[config.mk]
export PLATFORM = ihp-sg13g2
export DESIGN_NAME = seq_detect_param
export DESIGN_NICKNAME = d
export VERILOG_FILES = /design/src/rtl/seq_detect_param.sv
export SDC_FILE = /design/constraint.sdc
export NUM_CORES = 1
export LEC_CHECK = 0
export BUFFER_PORTS_ARGS = -buffer_cell sg13g2_buf_1
export CORE_MARGIN = 18
export CORE_UTILIZATION = 60
export CTS_BUF_LIST = sg13g2_buf_16
export DETAILED_ROUTE_END_ITERATION = 7
export GPL_TIMING_DRIVEN = 0
export PLACE_DENSITY = 0.84
export SYNTH_ARGS = -nofsm -noshare
export SYNTH_HDL_FRONTEND = slang
export SYNTH_SLANG_ARGS = --single-unit
[constraint.sdc]
create_clock -name clk -period 3.2 [get_ports clk]
set_input_delay 0.32 -clock clk [delete_from_list [all_inputs] [get_ports clk]]
set_output_delay 0.32 -clock clk [all_outputs]
set_load 0.005 [all_outputs]
[src/rtl/seq_detect_param.sv]
// Serial pattern detector with a runtime-loadable pattern/length and overlap mode.
// One shift-register history drives both a same-cycle (Mealy) and a registered (Moore) match flag.
module seq_detect_param #(
  parameter int PAT_W = 8,
  parameter int LEN_W = 4,
  parameter int CNT_W = 16
) (
  input  logic             clk,
  input  logic             rst,
  input  logic             din,
  input  logic             din_vld,
  input  logic             cfg_load,
  input  logic [PAT_W-1:0] cfg_pattern,
  input  logic [LEN_W-1:0] cfg_len,
  input  logic             cfg_overlap,
  input  logic             cnt_clr,
  output logic             mealy_flag,
  output logic             moore_flag,
  output logic [CNT_W-1:0] match_cnt
);

  localparam logic [LEN_W-1:0] LEN_MAX = LEN_W'(PAT_W);
  localparam logic [CNT_W-1:0] CNT_MAX = {CNT_W{1'b1}};

  logic [PAT_W-1:0] pat_reg;
  logic [LEN_W-1:0] len_reg;
  logic             ovl_reg;
  logic [PAT_W-1:0] hist_reg;
  logic [LEN_W-1:0] fill_reg;
  logic             moore_reg;
  logic [CNT_W-1:0] cnt_reg;

  logic [LEN_W-1:0] len_next;
  logic [PAT_W-1:0] cand;
  logic [PAT_W-1:0] mask;
  logic             enough;
  logic             match;

  // Clamp the requested length into 1..PAT_W before it is stored.
  always_comb begin
    len_next = cfg_len;
    if (cfg_len == '0)
      len_next = LEN_W'(1);
    else if (cfg_len > LEN_MAX)
      len_next = LEN_MAX;
  end

  generate
    for (genvar gi = 0; gi < PAT_W; gi++) begin : g_mask
      localparam logic [LEN_W:0] BIT_IDX = (LEN_W+1)'(gi);
      assign mask[gi] = BIT_IDX < {1'b0, len_reg};
    end
  endgenerate

  assign cand   = {hist_reg[PAT_W-2:0], din};
  assign enough = ({1'b0, fill_reg} + (LEN_W+1)'(1)) >= {1'b0, len_reg};
  assign match  = ~rst & din_vld & ~cfg_load & enough & (((cand ^ pat_reg) & mask) == '0);

  assign mealy_flag = match;
  assign moore_flag = moore_reg;
  assign match_cnt  = cnt_reg;

  always_ff @(posedge clk or posedge rst) begin
    if (rst) begin
      pat_reg <= '0;
      len_reg <= LEN_MAX;
      ovl_reg <= 1'b1;
    end else if (cfg_load) begin
      pat_reg <= cfg_pattern;
      len_reg <= len_next;
      ovl_reg <= cfg_overlap;
    end
  end

  // A non-overlapping match wipes history so the completing bit cannot be reused.
  always_ff @(posedge clk or posedge rst) begin
    if (rst) begin
      hist_reg <= '0;
      fill_reg <= '0;
    end else if (cfg_load || (match && !ovl_reg)) begin
      hist_reg <= '0;
      fill_reg <= '0;
    end else if (din_vld) begin
      hist_reg <= cand;
      if (fill_reg != LEN_MAX)
        fill_reg <= fill_reg + LEN_W'(1);
    end
  end

  always_ff @(posedge clk or posedge rst) begin
    if (rst) begin
      moore_reg <= 1'b0;
      cnt_reg   <= '0;
    end else begin
      moore_reg <= match;
      if (cnt_clr)
        cnt_reg <= match ? CNT_W'(1) : '0;
      else if (match && cnt_reg != CNT_MAX)
        cnt_reg <= cnt_reg + CNT_W'(1);
    end
  end

endmodule

[ihp-sg13g2_excerpts/config.mk]
# From ihp-sg13g2/config.mk (excerpt)
# A value set with ?= is a default, which the design's own settings replace.
export DONT_USE_CELLS += \
sg13g2_lgcp_1 \
sg13g2_sighold \
sg13g2_slgcp_1 \
sg13g2_dfrbp_2
export IO_PLACER_V ?= Metal2
export IO_PLACER_H ?= Metal3
export CORE_MARGIN ?= 17.5
export PLACE_DENSITY ?= 0.65
export MIN_ROUTING_LAYER    ?= Metal2
export MAX_ROUTING_LAYER    ?= Metal5
[ihp-sg13g2_excerpts/tech.lef]
# From ihp-sg13g2/lef/sg13g2_tech.lef (excerpt)
LAYER Metal2
  TYPE ROUTING ;
  DIRECTION VERTICAL ;
  PITCH 0.48 ;
  WIDTH 0.20 ;
END Metal2
LAYER Metal3
  TYPE ROUTING ;
  DIRECTION HORIZONTAL ;
  PITCH 0.42 ;
  WIDTH 0.20 ;
END Metal3
LAYER Metal4
  TYPE ROUTING ;
  DIRECTION VERTICAL ;
  PITCH 0.48 ;
  WIDTH 0.20 ;
END Metal4
LAYER Metal5
  TYPE ROUTING ;
  DIRECTION HORIZONTAL ;
  PITCH 0.42 ;
  WIDTH 0.20 ;
END Metal5
# From ihp-sg13g2/lef/sg13g2_stdcell.lef (excerpt)
SITE CoreSite
  CLASS CORE ;
  SIZE 0.48 BY 3.78 ;
END CoreSite
[ihp-sg13g2_excerpts/setRC.tcl]
# From ihp-sg13g2/setRC.tcl (excerpt)
# Resistance in kohm and capacitance in pF, per um of wire. Final timing uses extracted values instead.
set_layer_rc -layer Metal2 -resistance 2.53519E-03 -capacitance 1.69121E-04
set_layer_rc -layer Metal3 -resistance 1.54329E-03 -capacitance 1.82832E-04
set_layer_rc -layer Metal4 -resistance 6.31424E-04 -capacitance 1.66454E-04
set_layer_rc -layer Metal5 -resistance 6.84051E-04 -capacitance 8.57431E-05
set_wire_rc -signal -resistance 2.07259E-03 -capacitance 1.73072E-04
set_wire_rc -clock -resistance 2.48603E-03 -capacitance 1.44812E-04
[ihp-sg13g2_excerpts/cells.lib]
/* Parts of the Liberty data used for synthesis and timing (excerpt, values as in the source).
   Cells: for some kinds of gate, the type with the most instances after synthesis of the first run.
   It also covers part of the worst setup path after synthesis of the first run. Some of that path's
   arcs have their delay table, with only the index points near the path's slews and loads. Where
   several tables fit an arc's edges, the slowest sets its delay; tables that set no delay on this
   path are left out. Everything else is left out. */
/* ihp-sg13g2/lib/sg13g2_stdcell_typ_1p20V_25C.lib */
library (sg13g2_stdcell_typ_1p20V_25C) {
  delay_model : table_lookup;
  capacitive_load_unit (1,pf);
  leakage_power_unit : "1pW";
  time_unit : "1ns";
  voltage_unit : "1V";
  nom_temperature : 25;
  nom_voltage : 1.2;
  operating_conditions (sg13g2_stdcell_typ_1p20V_25C) {
    process : 1;
    temperature : 25;
    voltage : 1.2;
  }
  lu_table_template (TIMING_DELAY_7x7ds1) {
    variable_1 : input_net_transition;
    variable_2 : total_output_net_capacitance;
  }
  cell (sg13g2_a21oi_1) {
    area : 9.072;
    cell_leakage_power : 114.477;
    pin (Y) {
      direction : "output";
      function : "!((A1*A2)+B1)";
    }
    pin (A1) {
      direction : "input";
      capacitance : 0.00301392;
      rise_capacitance : 0.00298592;
      fall_capacitance : 0.00304192;
    }
    pin (A2) {
      direction : "input";
      capacitance : 0.00304949;
      rise_capacitance : 0.00309582;
      fall_capacitance : 0.00300316;
    }
    pin (B1) {
      direction : "input";
      capacitance : 0.00287829;
      rise_capacitance : 0.0029488;
      fall_capacitance : 0.00280779;
    }
  }
  cell (sg13g2_and3_1) {
    area : 12.7008;
    pin (X) {
      direction : "output";
      function : "(A*B*C)";
      timing () {
        related_pin : "C";
        timing_sense : positive_unate;
        timing_type : combinational;
        cell_rise (TIMING_DELAY_7x7ds1) {
          index_1 ("0.3294, 0.6408, 1.263, 2.5074");
          index_2 ("0.001, 0.0234");
          values ( \
            "0.18448, 0.264937", \
            "0.230182, 0.31692", \
            "0.288852, 0.39", \
            "0.366046, 0.489932" \
          );
        }
      }
    }
    pin (A) {
      direction : "input";
      capacitance : 0.00253572;
      rise_capacitance : 0.0025286;
      fall_capacitance : 0.00254283;
    }
    pin (B) {
      direction : "input";
      capacitance : 0.00251441;
      rise_capacitance : 0.00255653;
      fall_capacitance : 0.00247229;
    }
    pin (C) {
      direction : "input";
      capacitance : 0.00252248;
      rise_capacitance : 0.00257661;
      fall_capacitance : 0.00246835;
    }
  }
  cell (sg13g2_buf_16) {
    area : 45.36;
    pin (X) {
      direction : "output";
      function : "A";
      timing () {
        related_pin : "A";
        timing_sense : positive_unate;
        timing_type : combinational;
        cell_fall (TIMING_DELAY_7x7ds1) {
          index_1 ("0.0186, 0.0966, 0.174");
          index_2 ("0.001, 0.3744");
          values ( \
            "0.0631229, 0.12956", \
            "0.100157, 0.167888", \
            "0.124746, 0.194519" \
          );
        }
      }
    }
    pin (A) {
      direction : "input";
      capacitance : 0.0170499;
      rise_capacitance : 0.0173358;
      fall_capacitance : 0.016764;
    }
  }
  cell (sg13g2_dfrbpq_1) {
    area : 48.9888;
    cell_leakage_power : 510.516;
    pin (Q) {
      direction : "output";
      function : "IQ";
    }
    pin (CLK) {
      direction : "input";
      capacitance : 0.00276968;
      rise_capacitance : 0.00296935;
      fall_capacitance : 0.00253673;
    }
    pin (D) {
      direction : "input";
      capacitance : 0.00141962;
      rise_capacitance : 0.00140953;
      fall_capacitance : 0.00142972;
    }
    pin (RESET_B) {
      direction : "input";
      capacitance : 0.00508666;
      rise_capacitance : 0.00509659;
      fall_capacitance : 0.00507838;
    }
    ff (IQ,IQN) {
      clear : "RESET_B'";
      clocked_on : "CLK";
      next_state : "D";
    }
  }
  cell (sg13g2_inv_1) {
    area : 5.4432;
    pin (Y) {
      direction : "output";
      function : "!(A)";
      timing () {
        related_pin : "A";
        timing_sense : negative_unate;
        timing_type : combinational;
        cell_rise (TIMING_DELAY_7x7ds1) {
          index_1 ("0.0186, 0.0966");
          index_2 ("0.18, 0.3");
          values ( \
            "0.518173, 0.849492", \
            "0.563548, 0.894211" \
          );
        }
      }
    }
    pin (A) {
      direction : "input";
      capacitance : 0.00286745;
      rise_capacitance : 0.0029192;
      fall_capacitance : 0.00281571;
    }
  }
  cell (sg13g2_mux2_1) {
    area : 18.144;
    cell_leakage_power : 246.339;
    pin (X) {
      direction : "output";
      function : "(!S*A0)+(S*A1)";
      timing () {
        related_pin : "S";
        timing_sense : negative_unate;
        timing_type : combinational;
        when : "(A0 * !A1)";
        cell_fall (TIMING_DELAY_7x7ds1) {
          index_1 ("0.0966, 0.174");
          index_2 ("0.001, 0.0234");
          values ( \
            "0.171992, 0.237997", \
            "0.193266, 0.259153" \
          );
        }
      }
    }
    pin (A0) {
      direction : "input";
      capacitance : 0.00278055;
      rise_capacitance : 0.00282301;
      fall_capacitance : 0.00273808;
    }
    pin (A1) {
      direction : "input";
      capacitance : 0.00288461;
      rise_capacitance : 0.0029269;
      fall_capacitance : 0.00284232;
    }
    pin (S) {
      direction : "input";
      capacitance : 0.00505031;
      rise_capacitance : 0.00509659;
      fall_capacitance : 0.00500403;
    }
  }
  cell (sg13g2_nand4_1) {
    area : 10.8864;
    pin (Y) {
      direction : "output";
      function : "!(A*B*C*D)";
      timing () {
        related_pin : "A";
        timing_sense : negative_unate;
        timing_type : combinational;
        cell_fall (TIMING_DELAY_7x7ds1) {
          index_1 ("0.0186, 0.0966");
          index_2 ("0.001, 0.0234");
          values ( \
            "0.0571422, 0.23621", \
            "0.0832838, 0.269501" \
          );
        }
      }
    }
    pin (A) {
      direction : "input";
      capacitance : 0.00287103;
      rise_capacitance : 0.00290247;
      fall_capacitance : 0.00283958;
    }
    pin (B) {
      direction : "input";
      capacitance : 0.00301034;
      rise_capacitance : 0.00310698;
      fall_capacitance : 0.00291369;
    }
    pin (C) {
      direction : "input";
      capacitance : 0.00302907;
      rise_capacitance : 0.00313842;
      fall_capacitance : 0.00291972;
    }
    pin (D) {
      direction : "input";
      capacitance : 0.00299934;
      rise_capacitance : 0.00312127;
      fall_capacitance : 0.00287742;
    }
  }
  cell (sg13g2_nor2b_1) {
    area : 9.072;
    cell_leakage_power : 130.258;
    pin (Y) {
      direction : "output";
      function : "!(A+!B_N)";
    }
    pin (A) {
      direction : "input";
      capacitance : 0.00292348;
      rise_capacitance : 0.00299738;
      fall_capacitance : 0.00284958;
    }
    pin (B_N) {
      direction : "input";
      capacitance : 0.00226593;
      rise_capacitance : 0.00229613;
      fall_capacitance : 0.00223574;
    }
  }
  cell (sg13g2_nor4_2) {
    area : 21.7728;
    pin (Y) {
      direction : "output";
      function : "!(A+B+C+D)";
      timing () {
        related_pin : "B";
        timing_sense : negative_unate;
        timing_type : combinational;
        cell_rise (TIMING_DELAY_7x7ds1) {
          index_1 ("0.0186, 0.0966");
          index_2 ("0.001, 0.0468, 0.078");
          values ( \
            "0.106402, 0.381209, 0.565723", \
            "0.131772, 0.407908, 0.592791" \
          );
        }
      }
    }
    pin (A) {
      direction : "input";
      capacitance : 0.00575888;
      rise_capacitance : 0.00569235;
      fall_capacitance : 0.0058254;
    }
    pin (B) {
      direction : "input";
      capacitance : 0.00571716;
      rise_capacitance : 0.00569981;
      fall_capacitance : 0.0057345;
    }
    pin (C) {
      direction : "input";
      capacitance : 0.00567206;
      rise_capacitance : 0.00570015;
      fall_capacitance : 0.00564397;
    }
    pin (D) {
      direction : "input";
      capacitance : 0.00553397;
      rise_capacitance : 0.00571868;
      fall_capacitance : 0.00534926;
    }
  }
  cell (sg13g2_o21ai_1) {
    area : 9.072;
    cell_leakage_power : 126.64;
    pin (Y) {
      direction : "output";
      function : "!((A1+A2)*B1)";
    }
    pin (A1) {
      direction : "input";
      capacitance : 0.00337155;
      rise_capacitance : 0.00346418;
      fall_capacitance : 0.00327892;
    }
    pin (A2) {
      direction : "input";
      capacitance : 0.0033406;
      rise_capacitance : 0.00352754;
      fall_capacitance : 0.00315366;
    }
    pin (B1) {
      direction : "input";
      capacitance : 0.00320963;
      rise_capacitance : 0.00329962;
      fall_capacitance : 0.00311964;
    }
  }
}
# The excerpt's cells in the synthesized netlist of the first run
# synth_cell_usage
lib_cell,n,area_um2
dfrbpq_1,41,2008.5
mux2_1,24,435.5
nor2b_1,20,181.4
o21ai_1,12,108.9
a21oi_1,11,99.8
nor4_2,9,196.0
inv_1,9,49.0
nand4_1,7,76.2
buf_16,1,45.4
and3_1,1,12.7
types not in the excerpt (26),106,1097.6
total,241,4310.9

# Cell delays on the worst setup path before layout of the first run
# OpenSTA, ideal clock, no wires.
# synth_path_start
path_kind,input -> register
port_arrival_ns,0.3200
# synth_arcs
lib_cell,arc,edges,input_slew_ns,output_load_pF,cell_delay_ns
inv_1,A to Y,fall to rise,0.0000,0.2115,0.5945
and3_1,C to X,rise to rise,0.8562,0.0029,0.2583
nand4_1,A to Y,rise to fall,0.0486,0.0036,0.0879
buf_4,A to X,fall to fall,0.0814,0.0339,0.1157
buf_16,A to X,fall to fall,0.0420,0.0539,0.0837
nor4_2,B to Y,fall to rise,0.0267,0.0051,0.1336
mux2_1,S to X,rise to fall,0.1100,0.0014,0.1770
# synth_path_end
arrival_ns,1.7706
required_time_ns,3.0782
slack_ns,1.3077

==> metrics.md, run 1 <==
| Metric | Value |
|---|---|
| Status | complete, no violations |
| Reg area | approximately 2000 µm² |
| Synth area leader | dfrbpq_1 |
| GP Congestion | between 0.4 and 0.5 |
| Post-DRT Antenna Nets | 0 |
| Place WS | between 1 and 1.5 ns |
| Nets | 325 |
| Tmin final | 1.99 ns |
| Power Density | 271 nW/µm² |
| Clk Latency, worst-skew pair | roughly 0.16 ns |
| First-iteration detailed-routing DRC count | 115 |
| Setup Buffers After CTS | 0 |
| # rows | 22 |
| Initial Util | between 60% and 70% |
| Most common cell after layout, fill and taps aside | buf_1 |
| Maximum clock rate | 502 MHz |
| Vias in the first global route | 2152 |
| Vias | 1979 |
| Yosys warns | 1 |
| Total GRT Usage | 8.63% |
| Drt total wl | 8410 µm |
| Worst path arrival time | 1.67 ns |
| CP required | 2.88 ns |
| Largest net degree at the start of global routing | 9 |
| Pins over their fanout limit | 0 |
| Synth Net Count | 260 |
| Layout Skew | 0.00502 ns |
| Final core utilization | 73.3% |
| Post-Syn Instances | 241 |
| Share of layout cells above drive strength 1 | roughly a tenth |
| Core Area | 7030 µm² |
| Clk root buf | buf_16 |
| First-pass GRT wire length | 13900 µm |
| Die area | about 15000 µm² |
| Hold Buf Count CTS | 0 |
| Fin. max-slew vios | 0 |
| Critical path type | register to output port |
| Post-synth top flop | dfrbpq_1 |
| Unrepaired setup endpoints after global routing | no |
| Post-CTS Resized | 0 |
| Reg-to-reg slack, setup | 1.34 ns |
| Grt total ovfl | 0 |
| Setup TNS | 0 ns |
| Die height | 121 µm |
| CTS max path bufs | 2 |
| Clock Sink Count | 41 |
| CTS tree | built |
| Worst setup margin | ~1.2 ns |
| CTS Buf Count | 9 |
| Unique masters post-synth | 36 |
| Synth Register Bits | 41 |
| Final setup fails | 0 |
| Synth-to-layout area growth | 19.4% |
| Area of the multi-input gates | 2020 µm² |
| Critical-path top delay cell | buf_1 |
| DR WL/cell | 27.0 µm |
| Most frequent cells in the layout | 60 x buf_1, 41 x dfrbpq_1, 24 x mux2_1 |
| Synth top area share | 46.6% |
| Mapped Area | 4310 µm² |
| Clock Pin Slew Worst Setup and Hold Paths | 0.02 ns |
| Post-DP HPWL | 6160 µm |
| Lkg Pwr | 153 nW |
| Worst slew pin tran | 0.252 ns |
| Period utilization | 62.3% |
| Tap Count | 0 |
| Syn avg cell area | 17.9 µm² |
| Crit-path max cell delay | 0.20 ns |
| Worst ir drop on vdd | between 3 and 4 mV |
| Max Cap Viol | 0 |
| Hold crit path type | input pin to register |
| Crit end category | output port |
| Crit start category | register |
| Drt via density | 6.36 |
| Final hold vios | 0 |
| Number of port buffers | 34 |
| Filler cells | 301 |
| Ports | 37 |
| Crit-path cells | buf_8 > buf_1 > o21ai_1 > a221oi_1 > a21oi_2 > buf_2 > buf_1 > nor2_1 > buf_1 |
| Power Total | 0.00140 W |
| Slew margin rel. | 90.0% |
| Pre-antenna DRT Iters | 4 |
| Residual DRC | 0 |
| Max FFs per register | 16 |
| Crit Path Max Fanout | 8 |
| Sequential-to-total area share from yosys stat | 46.6% |
| H-tree depth | 3 |
| Antenna diode count | 0 |
| Die Span X | 121 µm |
| Initial antenna violation count | 0 |
| Top cells by area, synth | dfrbpq_1 47%, mux2_1 10%, nor4_2 4.5% |
| Most repeated library cell on the critical path | buf_1 |
## final timing paths
path	from	to	depth (start not counted)
setup / recovery	len_reg[3]$_DFFE_PP1P_	mealy_flag	9
hold / removal	cfg_overlap	ovl_reg$_DFFE_PP1P_	2
setup reg to reg	len_reg[3]$_DFFE_PP1P_	match_cnt[5]$_DFFE_PP0P_	11
min in group asynchronous	rst	match_cnt[8]$_DFFE_PP0P_	3
max in group asynchronous	rst	hist_reg[3]$_DFFE_PP0P_	4
hold reg to reg	ovl_reg$_DFFE_PP1P_	ovl_reg$_DFFE_PP1P_	2
## critical path: cells and delay by family (launching register included)
family          cells  cell delay [ns]
simple gates        1             0.20
compound gates      3             0.41
buf+inv             5             0.72
flops               1             0.18
## per-stage QoR
stage                     instances  hold slack, ns  area, µm²
final                           311           0.306       5150
after global placement          275           0.287       4560
after global routing            311           0.290       5150
after CTS                       311           0.296       5150
after detailed placement        295           0.301       4700
after floorplan                 241           0.275       4310
## report_power, final
part	internal [W]	total, W	switching [W]
clock network	0.000415	0.000587	0.000172
registers	0.000713	0.000724	0.0000111
logic	0.0000381	0.0000861	0.0000480
## final cells by class
| cell class | instances | share of cell area [%] |
|---|---|---|
| Clock buffer | 9 | 7.93 |
| Sequential cell | 41 | 39.0 |
| Buffer | 16 | 4.58 |
| Multi-Input combinational cell | 175 | 39.2 |
| Clock inverter | 7 | 0.740 |
| Timing Repair Buffer | 54 | 7.61 |
| Inverter | 9 | 0.951 |
## synthesized netlist by cell type (3+ instances only)
library cell	instances
nor2b_1	20
a21oi_1	11
o21ai_1	12
nand3_1	6
nor4_2	9
nor2_1	20
nor4_1	4
mux2_1	24
nor3_1	13
xor2_1	8
nand2_1	10
inv_1	9
buf_1	6
xnor2_1	4
buf_4	3
dfrbpq_1	41
buf_8	3
nand2b_1	8
nand4_1	7
## cells by family (layout without fill, tap and decap cells)
| group | after synthesis | after routing | share of synthesized area (%) |
|---|---|---|---|
| compound gates | 30 | 30 | 6.94 |
| xor+xnor | 12 | 12 | 4.04 |
| buf+inv | 25 | 95 | 6.61 |
| flops | 41 | 41 | 46.6 |
| mux | 24 | 24 | 10.1 |
| simple gates | 109 | 109 | 25.7 |
## metal layers
metal / share of wire (%) / vias up / routed length [µm] / GRT usage [%]
Metal3: 43 / 44 / 3600 / 12.6
Metal4: 2.4 / 0 / 198 / 0.131
Metal1: - / 1005 / - / -
Metal2: 55 / 930 / 4610 / 23.1
Metal5: 0 / - / 0 / 0
(Power assumes the default switching activity.)
==> run 2, diff against run 1 <==
--- a/config.mk
+++ b/config.mk
@@ -5,13 +5,14 @@
 export SDC_FILE = /design/constraint.sdc
 export NUM_CORES = 1
 export LEC_CHECK = 0
+export ABC_AREA = 1
 export BUFFER_PORTS_ARGS = -buffer_cell sg13g2_buf_1
 export CORE_MARGIN = 18
-export CORE_UTILIZATION = 60
+export CORE_UTILIZATION = 56
 export CTS_BUF_LIST = sg13g2_buf_16
 export DETAILED_ROUTE_END_ITERATION = 7
 export GPL_TIMING_DRIVEN = 0
-export PLACE_DENSITY = 0.84
+export PLACE_DENSITY = 0.8
 export SYNTH_ARGS = -nofsm -noshare
 export SYNTH_HDL_FRONTEND = slang
 export SYNTH_SLANG_ARGS = --single-unit
==> constraint.sdc (replaced) <==
create_clock -name clk -period 2 [get_ports clk]
set_input_delay 0.2 -clock clk [delete_from_list [all_inputs] [get_ports clk]]
set_output_delay 0.2 -clock clk [all_outputs]
set_load 0.005 [all_outputs]
==> metrics.md, run 2 <==
| Metric | Value |
|---|---|
| Die height | 120 µm (-0.70%) |
| Initial Util | 59.5% (-1.9 points) |
| Antenna diode count | 0 (unchanged) |
| Initial antenna violation count | 0 (unchanged) |
| Synth area leader | dfrbpq_1 |
| Most frequent cells in the layout | 72 x buf_1, 46 x nand2_1, 40 x inv_1 |
| Yosys warns | 1 (unchanged) |
| Max FFs per register | 16 (unchanged) |
| H-tree depth | 3 (unchanged) |
| Crit end category | register |
| R2R Path Start | match_cnt[0]$_DFFE_PP0P_ |
| Most repeated library cell on the critical path | buf_1 |
| Top cells by area, synth | dfrbpq_1 51%, nand2_1 8.6%, nand3_1 6.2% |
| Fin cells | 349 (+12%) |
| CP required | 2.04 ns (-0.84 ns) |
| Synth Net Count | 285 (+9.6%) |
| Clock Sink Count | 41 (unchanged) |
| Vias in the first global route | 1873 (-13%) |
| Post-synth top flop | dfrbpq_1 |
| Crit-path max cell delay | 0.21 ns (about the same) |
| Vias | 1963 (-0.81%) |
| Fin. max-slew vios | 0 (unchanged) |
| Critical path type | register to register |
| Crit Path Max Fanout | 6 (-2) |
| Die area | 14400 µm² (-1.4%) |
| CTS Buf Count | 9 (unchanged) |
| Drt total wl | 7350 µm (-13%) |
| Filler cells | 304 (+1.0%) |
| Worst hold slack | 0.176 ns (-0.131 ns) |
| DR WL/cell | 21.1 µm (-22%) |
| Synth top area share | 50.9% (+4.3 points) |
| Share of layout cells above drive strength 1 | 6.88% (-3.4 points) |
| Final setup fails | 0 (unchanged) |
| Most common cell in the netlist | nand2_1 |
| Reg2reg end | match_cnt[8]$_DFFE_PP0P_ |
| Post-Syn Instances | 266 (+10%) |
| Number of port buffers | 34 (unchanged) |
| # rows | 21 (-4.5%) |
| Sequential-to-total area share from yosys stat | 50.9% (+4.3 points) |
| Pre-antenna DRT Iters | 4 (unchanged) |
| Hold crit path type | input pin to register |
| Crit-path cells | nand2_2 > nor3_2 > nand4_1 > buf_1 > buf_1 > buf_1 > buf_1 > buf_1 > buf_1 > buf_1 > buf_1 > buf_1 > buf_1 > buf_1 > buf_1 > buf_1 > nor2_2 > nor2_1 > nor3_2 > nand2_1 > nand2_1 |
| Clk Latency, worst-skew pair | 0.16 ns (about the same) |
| Period utilization | 96.0% |
| Total GRT Usage | 7.25% (-1.4 points) |
| CTS max path bufs | 2 (unchanged) |
| Unique masters post-synth | 23 (-36%) |
| Worst setup margin | 0.0808 ns (-1.13 ns) |
| Place WS | -0.0333 ns (-1.17 ns) |
| Die Span X | 120 µm (-0.70%) |
| Post-DRT Antenna Nets | 0 (unchanged) |
| Maximum clock rate | 521 MHz |
| Max Cap Viol | 0 (unchanged) |
| First-pass GRT wire length | 11700 µm (-16%) |
| Final hold vios | 0 (unchanged) |
| Synth Register Bits | 41 (unchanged) |
| Worst ir drop on vdd | 3.55 mV (+5.0%) |
| Pins over their fanout limit | 0 (unchanged) |
| Power Density | 453 nW/µm² (+67%) |
| Ports | 37 (unchanged) |
| Worst Hold Depth | 2 (unchanged) |
| CTS tree | built |
| Synth-to-layout area growth | 24.2% |
| Tap Count | 0 (unchanged) |
| Layout Skew | 0.00534 ns (+0.000323 ns) |
| Reg-to-reg slack, setup | 0.08 ns (-1.26 ns) |
| Post-DP HPWL | 5450 µm (-12%) |
| Critical-path top delay cell | dfrbpq_2 |
| Most common cell after layout, fill and taps aside | buf_1 |
| GP Congestion | 0.487 (about the same) |
| Largest net degree at the start of global routing | 9 (unchanged) |
| Lkg Pwr | 137 nW (-11%) |
| Clock Pin Slew Worst Setup and Hold Paths | 0.02 ns (about the same) |
| Drt via density | 5.62 (-12%) |
| Worst Reg-to-Reg Cells | 21 (+10) |
| Placed Cells | 315 (+6.8%) |
| Worst path arrival time | 1.96 ns (+0.29 ns) |
| Worst hold endpoint | ovl_reg$_DFFE_PP1P_ |
| Crit start category | register |
| Grt total ovfl | 0 (unchanged) |
| Nets | 363 (+12%) |
| Residual DRC | 0 (unchanged) |
| Core Area | 6630 µm² (-5.6%) |
| Clk root buf | buf_16 |
| Critical path launch point | match_cnt[0]$_DFFE_PP0P_ |
| Slew margin rel. | 90.7% (+0.75 points) |
| Worst slew pin tran | 0.233 ns (-0.0188 ns) |
| Commonest cells in the netlist | 47 x nand2_1, 41 x dfrbpq_1, 33 x inv_1 |
| Hold path startpoint | cfg_overlap |
| Syn avg cell area | 14.8 µm² (-17%) |
| Tmin final | approximately 1.9 ns |
| Status | complete, no violations |
| Mapped Area | 3940 µm² (-8.5%) |
| First-iteration detailed-routing DRC count | 66 (-43%) |
==> run 2: cell types whose count changed after synthesis, sizes merged, moves of 3 or more <==
cell,before,now
and4,3,0
buf,15,9
inv,9,33
mux2,24,7
nand2,10,50
nand2b,9,2
nand3,6,27
nand4,7,2
nor2,21,28
nor2b,20,1
nor3,13,17
nor4,13,3
o21ai,12,23
xor2,8,3
==> run 2: cell families (layout without fill, tap and decap cells) <==
| family | count (synthesis) | count (layout) | share of synthesized area [%] |
|---|---|---|---|
| AND/OR/NAND/NOR | 131 | 131 | 27.6 |
| buffers and inverters | 42 | 125 | 6.44 |
| flip-flops | 41 | 41 | 50.9 |
| AO/OA/AOI/OAI | 36 | 36 | 8.51 |
| XOR/XNOR | 9 | 9 | 3.31 |
| multiplexers | 7 | 7 | 3.22 |
==> run 2: metal layers <==
metal   vias up  wire (µm)  GRT usage, %
Metal4        0        240             0
Metal2      850       4110          19.1
Metal5        -          0             0
Metal1     1064          -             -
Metal3       49       3000          10.9
==> run 2: worst max path at each step <==
stage | cells past startpoint | slack (ns) | endpoint
4_1_cts | 13 | 0.02 | match_cnt[4]$_DFFE_PP0P_
2_1_floorplan | 12 | 0.41 | match_cnt[2]$_DFFE_PP0P_
3_3_place_gp | 12 | 0.15 | match_cnt[4]$_DFFE_PP0P_
3_5_place_dp | 13 | -0.03 | match_cnt[4]$_DFFE_PP0P_
5_1_grt | 21 | -0.07 | match_cnt[8]$_DFFE_PP0P_
6_report | 21 | 0.08 | match_cnt[8]$_DFFE_PP0P_
==> run 2: layout make-up <==
cell class | count | area (µm²) | area share [%]
Sequential cell | 41 | 2010 | 41.1
Buffer | 9 | 74.4 | 1.52
Inverter | 33 | 180 | 3.67
Clock inverter | 7 | 38.1 | 0.778
Timing Repair Buffer | 67 | 490 | 10.0
Multi-Input combinational cell | 183 | 1700 | 34.6
Clock buffer | 9 | 408 | 8.33
==> run 2: through the flow <==
| step | power, W | utilization, % | instance area (µm²) | setup TNS (ns) |
|---|---|---|---|---|
| floorplan | 0.00125 | - | 3940 | 0 |
| global placement | 0.00128 | 63.2 | 4190 | 0 |
| detailed placement | 0.00129 | 64.9 | 4300 | -0.205 |
| CTS | 0.00223 | 71.7 | 4750 | 0 |
| global route | 0.00229 | 73.9 | 4900 | -0.235 |
| finish | 0.00222 | 73.9 | 4900 | 0 |
==> run 2: worst max-delay path: cells and delay by family (launching register included) <==
family | cells | cell delay [ns]
AND/OR/NAND/NOR | 8 | 0.71
flip-flops | 1 | 0.21
buffers and inverters | 13 | 0.89
==> run 2: timing repair <==
action | in CTS | in global routing
pin swaps | 1 | 5
setup buffers | 1 | 17
endpoints found under the setup margin | 8 | 10
endpoints found under the hold margin | 0 | 0
hold buffers | 0 | 0
resized for setup | 0 | 7
==> run 2: where the power goes <==
| part | internal [W] | switching (W) | total (W) |
|---|---|---|---|
| Sequential | 0.00115 | 0.0000219 | 0.00117 |
| Clock | 0.000663 | 0.000267 | 0.000930 |
| Combinational | 0.0000482 | 0.0000680 | 0.000116 |
| Total | 0.00186 | 0.000357 | 0.00222 |
